**src/rtl/dmux4way_pkg.sv**
```systemverilog
// ============================================================================
// dmux4way_pkg : shared constants and helpers for the 1-to-4 stream demux
// Revision     : 1.0
// ============================================================================
`default_nettype none

package dmux4way_pkg;

   localparam int NUM_CH  = 4;
   localparam int SEL_W   = 2;
   localparam int COUNT_W = 8;

   localparam logic [SEL_W-1:0] CH0 = 2'd0;
   localparam logic [SEL_W-1:0] CH1 = 2'd1;
   localparam logic [SEL_W-1:0] CH2 = 2'd2;
   localparam logic [SEL_W-1:0] CH3 = 2'd3;

   typedef logic [SEL_W-1:0] ch_sel_t;

   function automatic logic [NUM_CH-1:0] sel_onehot(input ch_sel_t sel);
      logic [NUM_CH-1:0] oh;
      oh = '0;
      oh[sel] = 1'b1;
      return oh;
   endfunction

endpackage : dmux4way_pkg

`default_nettype wire

```
**src/rtl/dmux4way_slot.sv**
```systemverilog
// ============================================================================
// dmux4way_slot : one-entry holding register for a single demux channel;
//                 pop counter present only with DMUX4WAY_STATS_EN
// Revision      : 1.0
// ============================================================================
`default_nettype none

module dmux4way_slot
   import dmux4way_pkg::*;
#(
   parameter int WIDTH = 16
) (
   input  logic             clk,
   input  logic             rst_n,
   input  logic             push,
   input  logic [WIDTH-1:0] push_data,
   input  logic             pop_ready,
   output logic             full,
   output logic [WIDTH-1:0] data
`ifdef DMUX4WAY_STATS_EN
   ,
   output logic [COUNT_W-1:0] count
`endif
);

   logic pop;

   assign pop = full && pop_ready;

   // A push wins over a pop so that a simultaneous push+pop refills the slot.
   always_ff @(posedge clk or negedge rst_n) begin
      if (!rst_n) begin
         full <= 1'b0;
         data <= '0;
      end else if (push) begin
         full <= 1'b1;
         data <= push_data;
      end else if (pop) begin
         full <= 1'b0;
      end
   end

`ifdef DMUX4WAY_STATS_EN
   always_ff @(posedge clk or negedge rst_n) begin
      if (!rst_n) begin
         count <= '0;
      end else if (pop) begin
         count <= count + COUNT_W'(1);
      end
   end
`endif

endmodule : dmux4way_slot

`default_nettype wire

```
**src/rtl/dmux4way_stream.sv**
```systemverilog
// ============================================================================
// dmux4way_stream : registered 1-to-4 stream demultiplexer (select decode,
//                   acceptance mux, port packing); stats via DMUX4WAY_STATS_EN
// Revision        : 1.0
// ============================================================================
`default_nettype none

module dmux4way_stream
   import dmux4way_pkg::*;
#(
   parameter int WIDTH = 16
) (
   input  logic                    clk,
   input  logic                    rst_n,
   input  logic                    in_valid,
   output logic                    in_ready,
   input  logic [WIDTH-1:0]        in_data,
   input  logic [SEL_W-1:0]        in_sel,
   output logic [NUM_CH-1:0]       out_valid,
   input  logic [NUM_CH-1:0]       out_ready,
   output logic [NUM_CH*WIDTH-1:0] out_data
`ifdef DMUX4WAY_STATS_EN
   ,
   output logic [NUM_CH*COUNT_W-1:0] out_count
`endif
);

   logic [NUM_CH-1:0] full;
   logic [NUM_CH-1:0] push;
   logic [NUM_CH-1:0] sel_oh;

   // Acceptance depends only on the addressed slot, never on in_valid.
   assign in_ready  = !full[in_sel] || out_ready[in_sel];
   assign sel_oh    = sel_onehot(in_sel);
   assign push      = (in_valid && in_ready) ? sel_oh : '0;
   assign out_valid = full;

   for (genvar k = 0; k < NUM_CH; k++) begin : g_ch
      dmux4way_slot #(
         .WIDTH     (WIDTH)
      ) u_slot (
         .clk       (clk),
         .rst_n     (rst_n),
         .push      (push[k]),
         .push_data (in_data),
         .pop_ready (out_ready[k]),
         .full      (full[k]),
         .data      (out_data[k*WIDTH +: WIDTH])
`ifdef DMUX4WAY_STATS_EN
         ,
         .count     (out_count[k*COUNT_W +: COUNT_W])
`endif
      );
   end

endmodule : dmux4way_stream

`default_nettype wire

```
**config.mk**
```make
export PLATFORM = asap7
export DESIGN_NAME = dmux4way_stream
export DESIGN_NICKNAME = d
export VERILOG_FILES = /design/src/rtl/dmux4way_pkg.sv /design/src/rtl/dmux4way_slot.sv /design/src/rtl/dmux4way_stream.sv
export SDC_FILE = /design/constraint.sdc
export NUM_CORES = 1
export LEC_CHECK = 0
export BUFFER_PORTS_ARGS = -buffer_cell BUFx2_ASAP7_75t_R
export CAP_MARGIN = 25
export CORE_UTILIZATION = 54
export CORNER = WC
export DETAILED_ROUTE_END_ITERATION = 7
export HOLD_SLACK_MARGIN = 6.0
export PLACE_DENSITY = 0.82
export SETUP_SLACK_MARGIN = 10.0
export SLEW_MARGIN = 10
export SYNTH_ARGS = -nofsm -noshare
export SYNTH_HDL_FRONTEND = slang
export SYNTH_SLANG_ARGS = --single-unit
```
**constraint.sdc**
```tcl
# times in ps, capacitances in fF
create_clock -name clk -period 410 [get_ports clk]
set_input_delay 0 -clock clk [delete_from_list [all_inputs] [get_ports clk]]
set_output_delay 0 -clock clk [all_outputs]
set_load 0.5 [all_outputs]
```
======== Yosys cells after proc, flatten, opt, wreduce, memory -nomap -nowiden ========
Index checks and enable logic that the tools add are counted.
word-level totals
  word-level logic and storage cells ...... 37
  bits in registers ....................... 68
  input bits .............................. 25
  output and inout bits ................... 69
operators by class
  reductions and logical operators ........ 12
  muxes and demuxes ....................... 15
  order comparisons ....................... 2
operator list
  operator                                                                       number
  1-bit 2-to-1 mux                                                               11
  2-bit nonzero test                                                             4
  1-bit logical AND                                                              6
  1-bit binary-select mux with 2-bit select                                      2
  4-bit 2-to-1 mux                                                               1
  2-bit by 3-bit less-than comparator with 1-bit output (second input constant)  1
  1-bit demux with 2-bit select                                                  1
  2-bit by 1-bit >= comparator with 1-bit output (second input constant)         1
  1-bit logical NOT                                                              1
  1-bit logical OR                                                               1

======== Depth between registers and ports, before layout ========
Gate-level depths: netlist of the first run.
  depth in word-level cells ............... 7
  gate-level depth with buffers ........... 6
  mapped depth without buffers ............ 3

======== Modules after synthesis ========
A second synthesis of the first run with hierarchy kept.
unflattened totals
  cells, all modules ...................... 309
  area total of the unflattened synthesis .. 45.796 um^2
modules (own cells, without submodules)
  module           area each (um^2)  cells an instance  instances  seq. area each (um^2)
  dmux4way_slot    11.110            73                 4          6.444
  dmux4way_stream  1.356             17                 1          0.000

======== Worst setup path after synthesis of the first run ========
Ideal clock, no wire load.
  path type ............................... reg2reg
  start point ............................. register g_ch[0].u_slot.full
  end point ............................... register g_ch[0].u_slot.data[10]
  arrival ................................. 270.3 ps
  stages on the path, launching flop included .. 5
  buffers on the path ..................... 1
  slack ................................... 105.7 ps
  clock period less this slack ............ 304.3 ps
  library setup time ...................... 34.0 ps
  cells stage by stage .................... DFFASRHQNx1 -> OR3x1 -> AND4x2 -> BUFx3 -> OA21x2
between the ends
  cells in the longest elaborated chain, start to end .. 6
ends and longest elaborated chain
  element                                    line                   text
  start: declaration                         dmux4way_slot.sv:18    output logic full,
  start signal: assignment                   dmux4way_slot.sv:33    full <= 1'b0;
  start signal: assignment                   dmux4way_slot.sv:36    full <= 1'b1;
  start signal: assignment                   dmux4way_slot.sv:39    full <= 1'b0;
  1-bit binary-select mux with 2-bit select  dmux4way_stream.sv:33  assign in_ready = !full[in_sel] || out_ready[in_sel];
  1-bit 2-to-1 mux (implied by the code)     dmux4way_stream.sv:33
  1-bit logical NOT                          dmux4way_stream.sv:33
  1-bit logical OR                           dmux4way_stream.sv:33
  1-bit logical AND                          dmux4way_stream.sv:35  assign push = (in_valid && in_ready) ? sel_oh : '0;
  4-bit 2-to-1 mux                           dmux4way_stream.sv:35
  end signal: assignment                     dmux4way_slot.sv:37    data <= push_data;
  end: declaration                           dmux4way_slot.sv:19    output logic [WIDTH-1:0] data
Every way passes these cells. The select of a mux whose other input is x is not followed.
A chain may end at the register's enable or synchronous reset.

======== Worst setup path after layout of the first run ========
  start point ............................. register g_ch[1].u_slot.full
  end point ............................... output in_ready
between the ends
  cells in the longest elaborated chain, start to end .. 4
ends and longest elaborated chain
  element                                    line                   text
  start: declaration                         dmux4way_slot.sv:18
  start signal: assignment                   dmux4way_slot.sv:33
  start signal: assignment                   dmux4way_slot.sv:36
  start signal: assignment                   dmux4way_slot.sv:39
  1-bit binary-select mux with 2-bit select  dmux4way_stream.sv:33
  1-bit 2-to-1 mux (implied by the code)     dmux4way_stream.sv:33
  1-bit logical NOT                          dmux4way_stream.sv:33
  1-bit logical OR                           dmux4way_stream.sv:33
  end: declaration                           dmux4way_stream.sv:16  output logic in_ready,
Every way passes these cells. The select of a mux whose other input is x is not followed.

==> out/metrics.csv, run 1 <==
metric,value,unit
hold_viol,0,
max_freq,2610,MHz
hold_class,in -> reg,
pre_cts_slack,78.7,ps
design.portCount,94,
grt_max_degree,43,
synth-compound-area-share,22.7,%
synth_fa_ha_area_share,0,%
numCtsBuffers,9,
vias_per_cell,6.18,
dieWidth,11.3,um
slew_headroom,42.4,%
antenna_cells,0,
seq_area_frac_synth,54.8,%
syn_avg_cell_area,0.150,um^2
yosysTopAreaCell,DFFASRHQNx1,
power.density,6530,nW/um^2
cts.sinks,68,
area_delta_synth_final,36.7,%
drc,0,
first_global_vias,3692,
arrival,383,ps
coreArea,85.3,um^2
synth.distinct_cells,23,
htree_levels,3,
yosys.cell_count.top_type,INVx1,
ir_drop,1950,uV
clkSlewWorstSetupHoldPaths,49,ps
yosys.area_share.simple,10.2,%
period_needed,383,ps
tritoncts,done,
cp-start-kind,register,
fill_cells,438,
synth_comb_area_leader,compound AO/OA/AOI/OAI gates,
drt-total-wl,1120,um
io_buffers,93,
drtIter0Drc,153,
final_cells,620,
tns,0,ps
dieArea,128,um^2
power_leakage,579,nW
worstPathMaxFanout,3,
drive_above_1_share,45.5,%
rsz0062_at_grt,false,
multi_input_area,15.5,um^2
final.period_utilization,93.3,%
ys_ff_latch,68,
crit_required,410,ps
regArea,25.8,um^2
final_antenna_net_count,0,
post-synth-top-area-fraction,54.8,%
die_h,11.3,um
postSynthCellCount,314,
drv_cap,0,
synth_common_cells,"INVx1 (71), DFFASRHQNx1 (68), OA21x2 (33), AOI21x1 (32), AO21x1 (24)",
via_count,3833,
worst_slew_pin_slew,184,ps
ys_warn_count,1,
place.gp.congestion,0.579,
status,completed,
yosys_most_used_dff,DFFASRHQNx1,
clockRootBuffer,BUFx2,
final_max_slew_viol_count,0,
synth_area_leaders,"DFFASRHQNx1 (55%), AOI21x1 (7.9%), OA21x2 (7.2%)",
globalRoute.totalOverflow,0,
worstSetupPathType,reg -> out,
netlist_area,47.1,um^2
setup_viol,0,
synthArstFlopShare,100,%
insertion_delay,94,ps
end_kind,output pin,
rows,34,
track_usage,11.2,%
synth-xor-area-share,0,%
fin_ws,27.4,ps
wl_per_cell,1.80,um
clk_path_buf_depth,2,
nets,574,
initial_core_util,55.2,%
skew,6.93,ps
dpl.hpwl,769,um
grt_pass1_wl,1790,um
placed_cells,523,
first_pass_iters,4,
r2r_setup_slack,40,ps
==> metrics by stage <==
stage	instance area, um^2	hold WS [ps]	utilization, %	power [mW]
2_1_floorplan	50.0	-28.2	-	0.260
3_3_place_gp	56.7	41.5	66.5	0.304
3_5_place_dp	56.7	41.0	66.5	0.306
4_1_cts	64.3	13.7	75.4	0.419
5_1_grt	64.4	12.0	75.5	0.434
6_report	64.4	18.6	75.5	0.421
==> area by class of cell <==
cell class,instances,area share [%]
Sequential cell,68,40.1
Multi-Input combinational cell,148,24.1
Timing Repair Buffer,182,20.8
Inverter,72,4.96
Tie cell,68,4.62
Tap cell,68,3.08
Clock buffer,14,2.36
==> registers in the layout, indices dropped and copies added, names as in the netlist <==
register and flops:
g_ch.u_slot.data 64, g_ch.u_slot.full 4
==> cell usage in the layout, fill, tap and decap left out, types with 3 or more instances in the layout <==
master | synthesis | layout
BUFx10 | 0 | 3
BUFx2 | 15 | 188
TIEHIx1 | 1 | 68
INVx1 | 71 | 71
AOI21x1 | 32 | 32
OA21x2 | 33 | 33
OA211x2 | 3 | 3
AO21x2 | 10 | 10
DFFASRHQNx1 | 68 | 68
AO21x1 | 24 | 24
OR4x1 | 16 | 16
OR2x2 | 4 | 4
OR5x1 | 16 | 16
==> path summary, 6_finish.rpt <==
kind                                                    start                                  end  depth (start not counted)
setup / recovery              g_ch[1].u_slot.full$_DFFE_PN0P_                             in_ready                          4
hold / removal                                   out_ready[2]      g_ch[2].u_slot.full$_DFFE_PN0P_                          6
setup reg to reg              g_ch[2].u_slot.full$_DFFE_PN0P_   g_ch[2].u_slot.data[4]$_DFFE_PN0P_                          5
hold reg to reg            g_ch[1].u_slot.data[8]$_DFFE_PN0P_   g_ch[1].u_slot.data[8]$_DFFE_PN0P_                          2
max in group asynchronous                               rst_n  g_ch[0].u_slot.data[15]$_DFFE_PN0P_                          6
min in group asynchronous                               rst_n   g_ch[1].u_slot.data[7]$_DFFE_PN0P_                          6
==> per-layer routing <==
layer	routed length (um)	global-route usage [%]	vias up
M7	0	0	-
M6	0	0	0
M5	71	5.26	2
M4	157	3.28	75
M3	538	22.3	315
M2	346	24.5	2002
M1	-	-	1439
==> power by group <==
part	internal (mW)	switching [mW]
logic	0.0751	0.0580
registers	0.171	0.0163
clock network	0.0494	0.0507
==> repair_timing <==
item | 4_1_cts | 5_1_grt
setup buffers | 0 | 1
hold buffers | 82 | 0
endpoints found under the hold margin | 110 | 0
endpoints found under the setup margin | 0 | 1
==> critical path, cell delays in order (launching register included) <==
cell         delay (ps)
DFFASRHQNx1         111
OR3x1                55
OA211x2              55
AO21x1               38
BUFx2                31
==> kinds of logic (layout without fill, tap and decap cells) <==
kind of cell / Yosys count / after routing
DFF: 68 / 68
AOI/OAI and AO/OA: 103 / 103
other: 1 / 68
buffers and inverters: 97 / 268
and+or+nand+nor: 45 / 45
Power figures use the tool's default switching activity.
==> run 2, diff against run 1 <==
Settings changed: BUFFER_PORTS_ARGS -buffer_cell BUFx2_ASAP7_75t_R to -buffer_cell BUFx3_ASAP7_75t_R.
==> run 2 against run 1 <==
  * Sequential power about the same
  * Routed wire length up 3.6%
  * Final area up 3.0%
  * Non-clock buffer count up 9
  * First-iteration DRC count down 46%
  * Worst setup slack worse by 3.1 ps
  * Clock power down 5%
  * Core utilization up 2.3 points
  * Total power up 2.6%
  * Die area unchanged
  * Count of clock-buffer cells in the layout down 3
==> out/metrics.csv, run 2 (synthesis results as in run 1) <==
metric,value,unit
worst_slew_pin_slew,182,ps
period_needed,386,ps
first_pass_iters,4,
use_m2,25.3,%
grt_util_m3,22.3,%
max_freq,2590,MHz
cp-start-kind,register,
drive_above_1_share,46.5,%
grt_pass1_wl,1810,um
setup_viol,0,
status,completed,
drt-total-wl,1160,um
slew_headroom,43.0,%
dieArea,128,um^2
final_cells,631,
design.portCount,94,
final_max_slew_viol_count,0,
place.gp.congestion,0.577,
ir_drop,2020,uV
clockRootBuffer,BUFx2,
drtIter0Drc,82,
antenna_cells,0,
regMostFlops,g_ch.u_slot.data,
crit_required,410,ps
via_count,3917,
dpl.hpwl,763,um
power.density,6510,nW/um^2
first_global_vias,3678,
rows,34,
wl_per_cell,1.83,um
dieWidth,11.3,um
drv_cap,0,
fill_cells,403,
clkSlewWorstSetupHoldPaths,56,ps
power_leakage,632,nW
clk_path_buf_depth,2,
nets,583,
die_h,11.3,um
vias_per_cell,6.21,
placed_cells,522,
tritoncts,done,
worstPathMaxFanout,3,
skew,8.93,ps
numCtsBuffers,9,
reg_top3,"g_ch.u_slot.data x64, g_ch.u_slot.full x4",
final_antenna_net_count,0,
initial_core_util,55.2,%
grt_max_degree,41,
coreArea,85.3,um^2
arrival,386,ps
rsz0062_at_grt,true,
track_usage,11.4,%
worstSetupPathType,reg -> out,
layout_common_cells,"BUFx2 (105), BUFx3 (93), INVx1 (71), DFFASRHQNx1 (68), TIEHIx1 (68)",
drc,0,
end_kind,output pin,
hold_class,in -> reg,
insertion_delay,96,ps
busiest_layer,M2,
tns,0,ps
cts.sinks,68,
area_delta_synth_final,40.8,%
final.period_utilization,94.1,%
htree_levels,3,
grt_use_m4,3.63,%
hold_viol,0,
layout_commonest_cell,BUFx2,
largest_reg_flops,64,
globalRoute.totalOverflow,0,
io_buffers,93,
==> run 2: critical path, cell delays in order (launching register included) <==
cell and delay, ps:
DFFASRHQNx1 111, OR3x1 55, OA211x2 56, AO21x1 39, BUFx3 29
==> run 2: final cells by class <==
cell class                      count  area (um^2)  share of cell area [%]
Clock buffer                       11         1.06                    1.61
Clock inverter                      5        0.394                   0.594
Tap cell                           68         1.98                    2.99
Tie cell                           68         2.97                    4.49
Timing Repair Buffer              191         15.4                    23.2
Sequential cell                    68         25.8                    38.9
Inverter                           72         3.19                    4.82
Multi-Input combinational cell    148         15.5                    23.4
==> run 2: repair_timing <==
action	in CTS	in global routing
setup buffers	0	2
endpoints found under the hold margin	108	7
hold buffers	90	1
endpoints found under the setup margin	0	1
==> run 2: routing by layer <==
metal	part of all wire [%]	wire, um
M3	48	557
M2	29	334
M5	5.9	68
M7	0	0
M6	0.087	1
M4	17	194
==> run 2: power breakdown <==
part           switching [mW]  internal, mW  total [mW]
clock network          0.0570        0.0380      0.0950
logic                  0.0595        0.0890       0.149
registers              0.0168         0.170       0.187
==> run 2: per-stage QoR <==
stage / power [mW] / hold WS [ps] / util (%) / area, um^2 / setup WS [ps]
2_1_floorplan: 0.260 / -28.2 / - / 50.0 / 106
3_3_place_gp: 0.316 / 38.2 / 68.0 / 58.0 / 83.5
3_5_place_dp: 0.318 / 38.1 / 68.0 / 58.0 / 76.3
4_1_cts: 0.429 / 7.36 / 77.5 / 66.1 / 16.3
5_1_grt: 0.445 / 6.50 / 77.7 / 66.3 / 8.19
6_report: 0.431 / 12.2 / 77.7 / 66.3 / 24.3
==> run 2: worst paths after layout <==
check	from	to	slack, ps	depth (start not counted)
max reg2reg	g_ch[2].u_slot.full$_DFFE_PN0P_	g_ch[2].u_slot.data[10]$_DFFE_PN0P_	38	5
max	g_ch[1].u_slot.full$_DFFE_PN0P_	in_ready	24	4
max in group asynchronous	rst_n	g_ch[0].u_slot.data[4]$_DFFE_PN0P_	334	6
min	out_ready[2]	g_ch[2].u_slot.full$_DFFE_PN0P_	12	6
min reg2reg	g_ch[1].u_slot.data[3]$_DFFE_PN0P_	g_ch[1].u_slot.data[3]$_DFFE_PN0P_	105	2
min in group asynchronous	rst_n	g_ch[0].u_slot.data[8]$_DFFE_PN0P_	15	6
==> run 3, diff against run 2 <==
Settings changed: ABC_AREA from default to 1, CORE_UTILIZATION 54 to 57, PLACE_DENSITY 0.82 to 0.83.
==> run 3 against run 2 <==
  * Area after synthesis up 35%
  * Routed wire length up 14%
  * Core utilization down 2.6 points
  * Total power up 12%
  * Via count up 13%
  * Worst setup slack worse by 0.38 ps
  * Register-to-register slack worse by 14 ps
  * Sequential share of layout area down 7.2 points
  * Sequential power down 3%
  * Global-route usage down 0.83 points
  * Critical path type is now reg -> reg
==> out/metrics.csv, run 3 <==
metric,value,unit
ir_drop,3080,uV
postSynthCellCount,416,
htree_levels,3,
synthArstFlopShare,100,%
placed_cell_area,73.6,um^2
slew_headroom,48.3,%
synth.distinct_cells,21,
drtIter0Drc,63,
final_max_slew_viol_count,0,
worstSetupPathType,reg -> reg,
drc,0,
clk_path_buf_depth,2,
ys_warn_count,1,
yosys.cell_count.top_type,OAI21x1,
place.gp.congestion,0.548,
end_kind,register,
synth-xor-area-share,0,%
dieWidth,12.6,um
final_antenna_net_count,0,
power_leakage,742,nW
crit_end,g_ch[2].u_slot.data[2]$_DFFE_PN0P_,
design.portCount,94,
synth_comb_area_leader,simple AND/OR/NAND/NOR gates,
worstPathMaxFanout,22,
slowest_stage,DFFASRHQNx1,
power.density,5950,nW/um^2
crit_required,476,ps
first_pass_iters,4,
layout_common_cells,"BUFx3 (95), BUFx2 (92), OAI21x1 (69), DFFASRHQNx1 (68), TIEHIx1 (68)",
rsz0062_at_grt,false,
drive_above_1_share,39.7,%
r2r.worst_path.cells,7,
cp-start-kind,register,
grt_max_degree,39,
synth_area_leaders,"DFFASRHQNx1 (41%), NAND3x1 (16%), OAI21x1 (13%)",
antenna_cells,0,
grt_pass1_wl,2150,um
path_cells,"NOR2x2, OAI21x1, AND2x2, OAI21x1, BUFx10, OAI21x1, NAND2x1",
regMostFlops,g_ch.u_slot.data,
fin_hold_ws,14.4,ps
die_h,12.6,um
synth-compound-area-share,14.1,%
globalRoute.totalOverflow,0,
setup_viol,0,
io_buffers,93,
via_count,4434,
period_needed,386,ps
max_stage_delay,116,ps
dpl.hpwl,891,um
layout_commonest_cell,BUFx3,
ys_ff_latch,68,
clkSlewWorstSetupHoldPaths,58,ps
final.period_utilization,94.2,%
cts.sinks,68,
post-synth-top-area-fraction,40.6,%
max_freq,2590,MHz
largest_reg_flops,64,
drv_cap,0,
numCtsBuffers,9,
placed_cells,622,
final_cells,715,
coreArea,108,um^2
dieArea,158,um^2
hold_class,in -> reg,
first_global_vias,4287,
nets,659,
synth_common_cells,"OAI21x1 (69), DFFASRHQNx1 (68), NAND3x1 (64), INVx1 (56), NAND2x1 (49)",
yosys_most_used_dff,DFFASRHQNx1,
insertion_delay,98,ps
post-route-util,75.2,%
skew,10.3,ps
yosysTopAreaCell,DFFASRHQNx1,
worstReg2RegEnd,g_ch[2].u_slot.data[2]$_DFFE_PN0P_,
final_area,81.2,um^2
status,completed,
track_usage,10.5,%
drt-total-wl,1310,um
r2r_setup_slack,24,ps
yosys.area_share.simple,30.0,%
cpMostUsedCell,OAI21x1,
reg_top3,"g_ch.u_slot.data x64, g_ch.u_slot.full x4",
rows,38,
hold_viol,0,
synth_fa_ha_area_share,0,%
tritoncts,done,
clockRootBuffer,BUFx2,
vias_per_cell,6.20,
worst_slew_pin_slew,166,ps
crit_start,g_ch[3].u_slot.full$_DFFE_PN0P_,
netlist_area,63.6,um^2
arrival,452,ps
wl_per_cell,1.84,um
timing.rr.start,g_ch[3].u_slot.full$_DFFE_PN0P_,
tns,0,ps
syn_avg_cell_area,0.153,um^2
seq_area_frac_synth,40.6,%
initial_core_util,58.8,%
area_delta_synth_final,27.8,%
-- run 3: cell types whose count changed in the layout (fill, tap and decap cells not counted), moves of 10 or more --
cell,previous run,this run
OA21x2,33,0
NAND3x1,0,64
OR4x1,16,0
BUFx2,105,92
AO21x2,10,0
AO21x1,24,0
OAI21x1,1,69
INVx5,1,19
AOI21x1,32,3
NAND2x1,1,49
INVx1,71,55
NAND2x2,0,22
OR5x1,16,0
-- run 3: cells by family after synthesis --
| group | count (synthesis) |
|---|---|
| buffers and inverters | 124 |
| flip-flops | 68 |
| other | 1 |
| AO/OA/AOI/OAI | 76 |
| AND/OR/NAND/NOR | 147 |
-- run 3: repair_timing --
action	in CTS	in global routing
hold buffers	74	1
setup buffers	0	2
endpoints found under the hold margin	106	1
endpoints found under the setup margin	0	59
-- run 3: stage by stage --
step                      power (mW)  worst slack, ps
after global routing           0.501             11.2
after global placement         0.366             27.0
after floorplan                0.310             31.0
final                          0.483             23.9
after CTS                      0.482             11.7
after detailed placement       0.369             18.7
-- run 3: power breakdown --
part,total (mW),internal [mW],switching (mW)
registers,0.181,0.164,0.0167
clock network,0.107,0.0510,0.0557
logic,0.195,0.0919,0.103
-- run 3: worst min path at each step --
stage	from	endpoint	slack, ps	depth (start not counted)
floorplan	rst_n	g_ch[0].u_slot.data[0]$_DFFE_PN0P_	-28	0
global placement	out_ready[2]	g_ch[2].u_slot.full$_DFFE_PN0P_	17	2
detailed placement	out_ready[1]	g_ch[1].u_slot.full$_DFFE_PN0P_	17	2
CTS	in_sel[1]	g_ch[1].u_slot.data[15]$_DFFE_PN0P_	9	5
global route	in_data[15]	g_ch[2].u_slot.data[15]$_DFFE_PN0P_	8	6
finish	in_data[15]	g_ch[2].u_slot.data[15]$_DFFE_PN0P_	14	6
-- run 3: per-layer routing --
layer | track usage (%) | wire length [um] | vias up
M7 | 0 | 0 | -
M6 | 0 | 0 | 0
M5 | 3.56 | 55 | 2
M4 | 3.18 | 143 | 66
M3 | 21.4 | 668 | 319
M2 | 23.5 | 446 | 2409
M1 | - | - | 1638
-- run 3: cell type report --
type / instances / area [um^2]
Tap cell: 76 / 2.22
Multi-Input combinational cell: 223 / 28.1
Fill cell: 510 / 26.8
Tie cell: 68 / 2.97
Clock buffer: 14 / 1.52
Inverter: 79 / 4.86
Sequential cell: 68 / 25.8
Clock inverter: 2 / 0.146
Timing Repair Buffer: 185 / 15.7
-- run 3: worst max-delay path, delay by kind of cell, from the launching register on --
kind / cells / cell delay (ps)
and+or+nand+nor: 3 / 87
buffers and inverters: 1 / 63
DFF: 1 / 116
AOI/OAI and AO/OA: 3 / 83
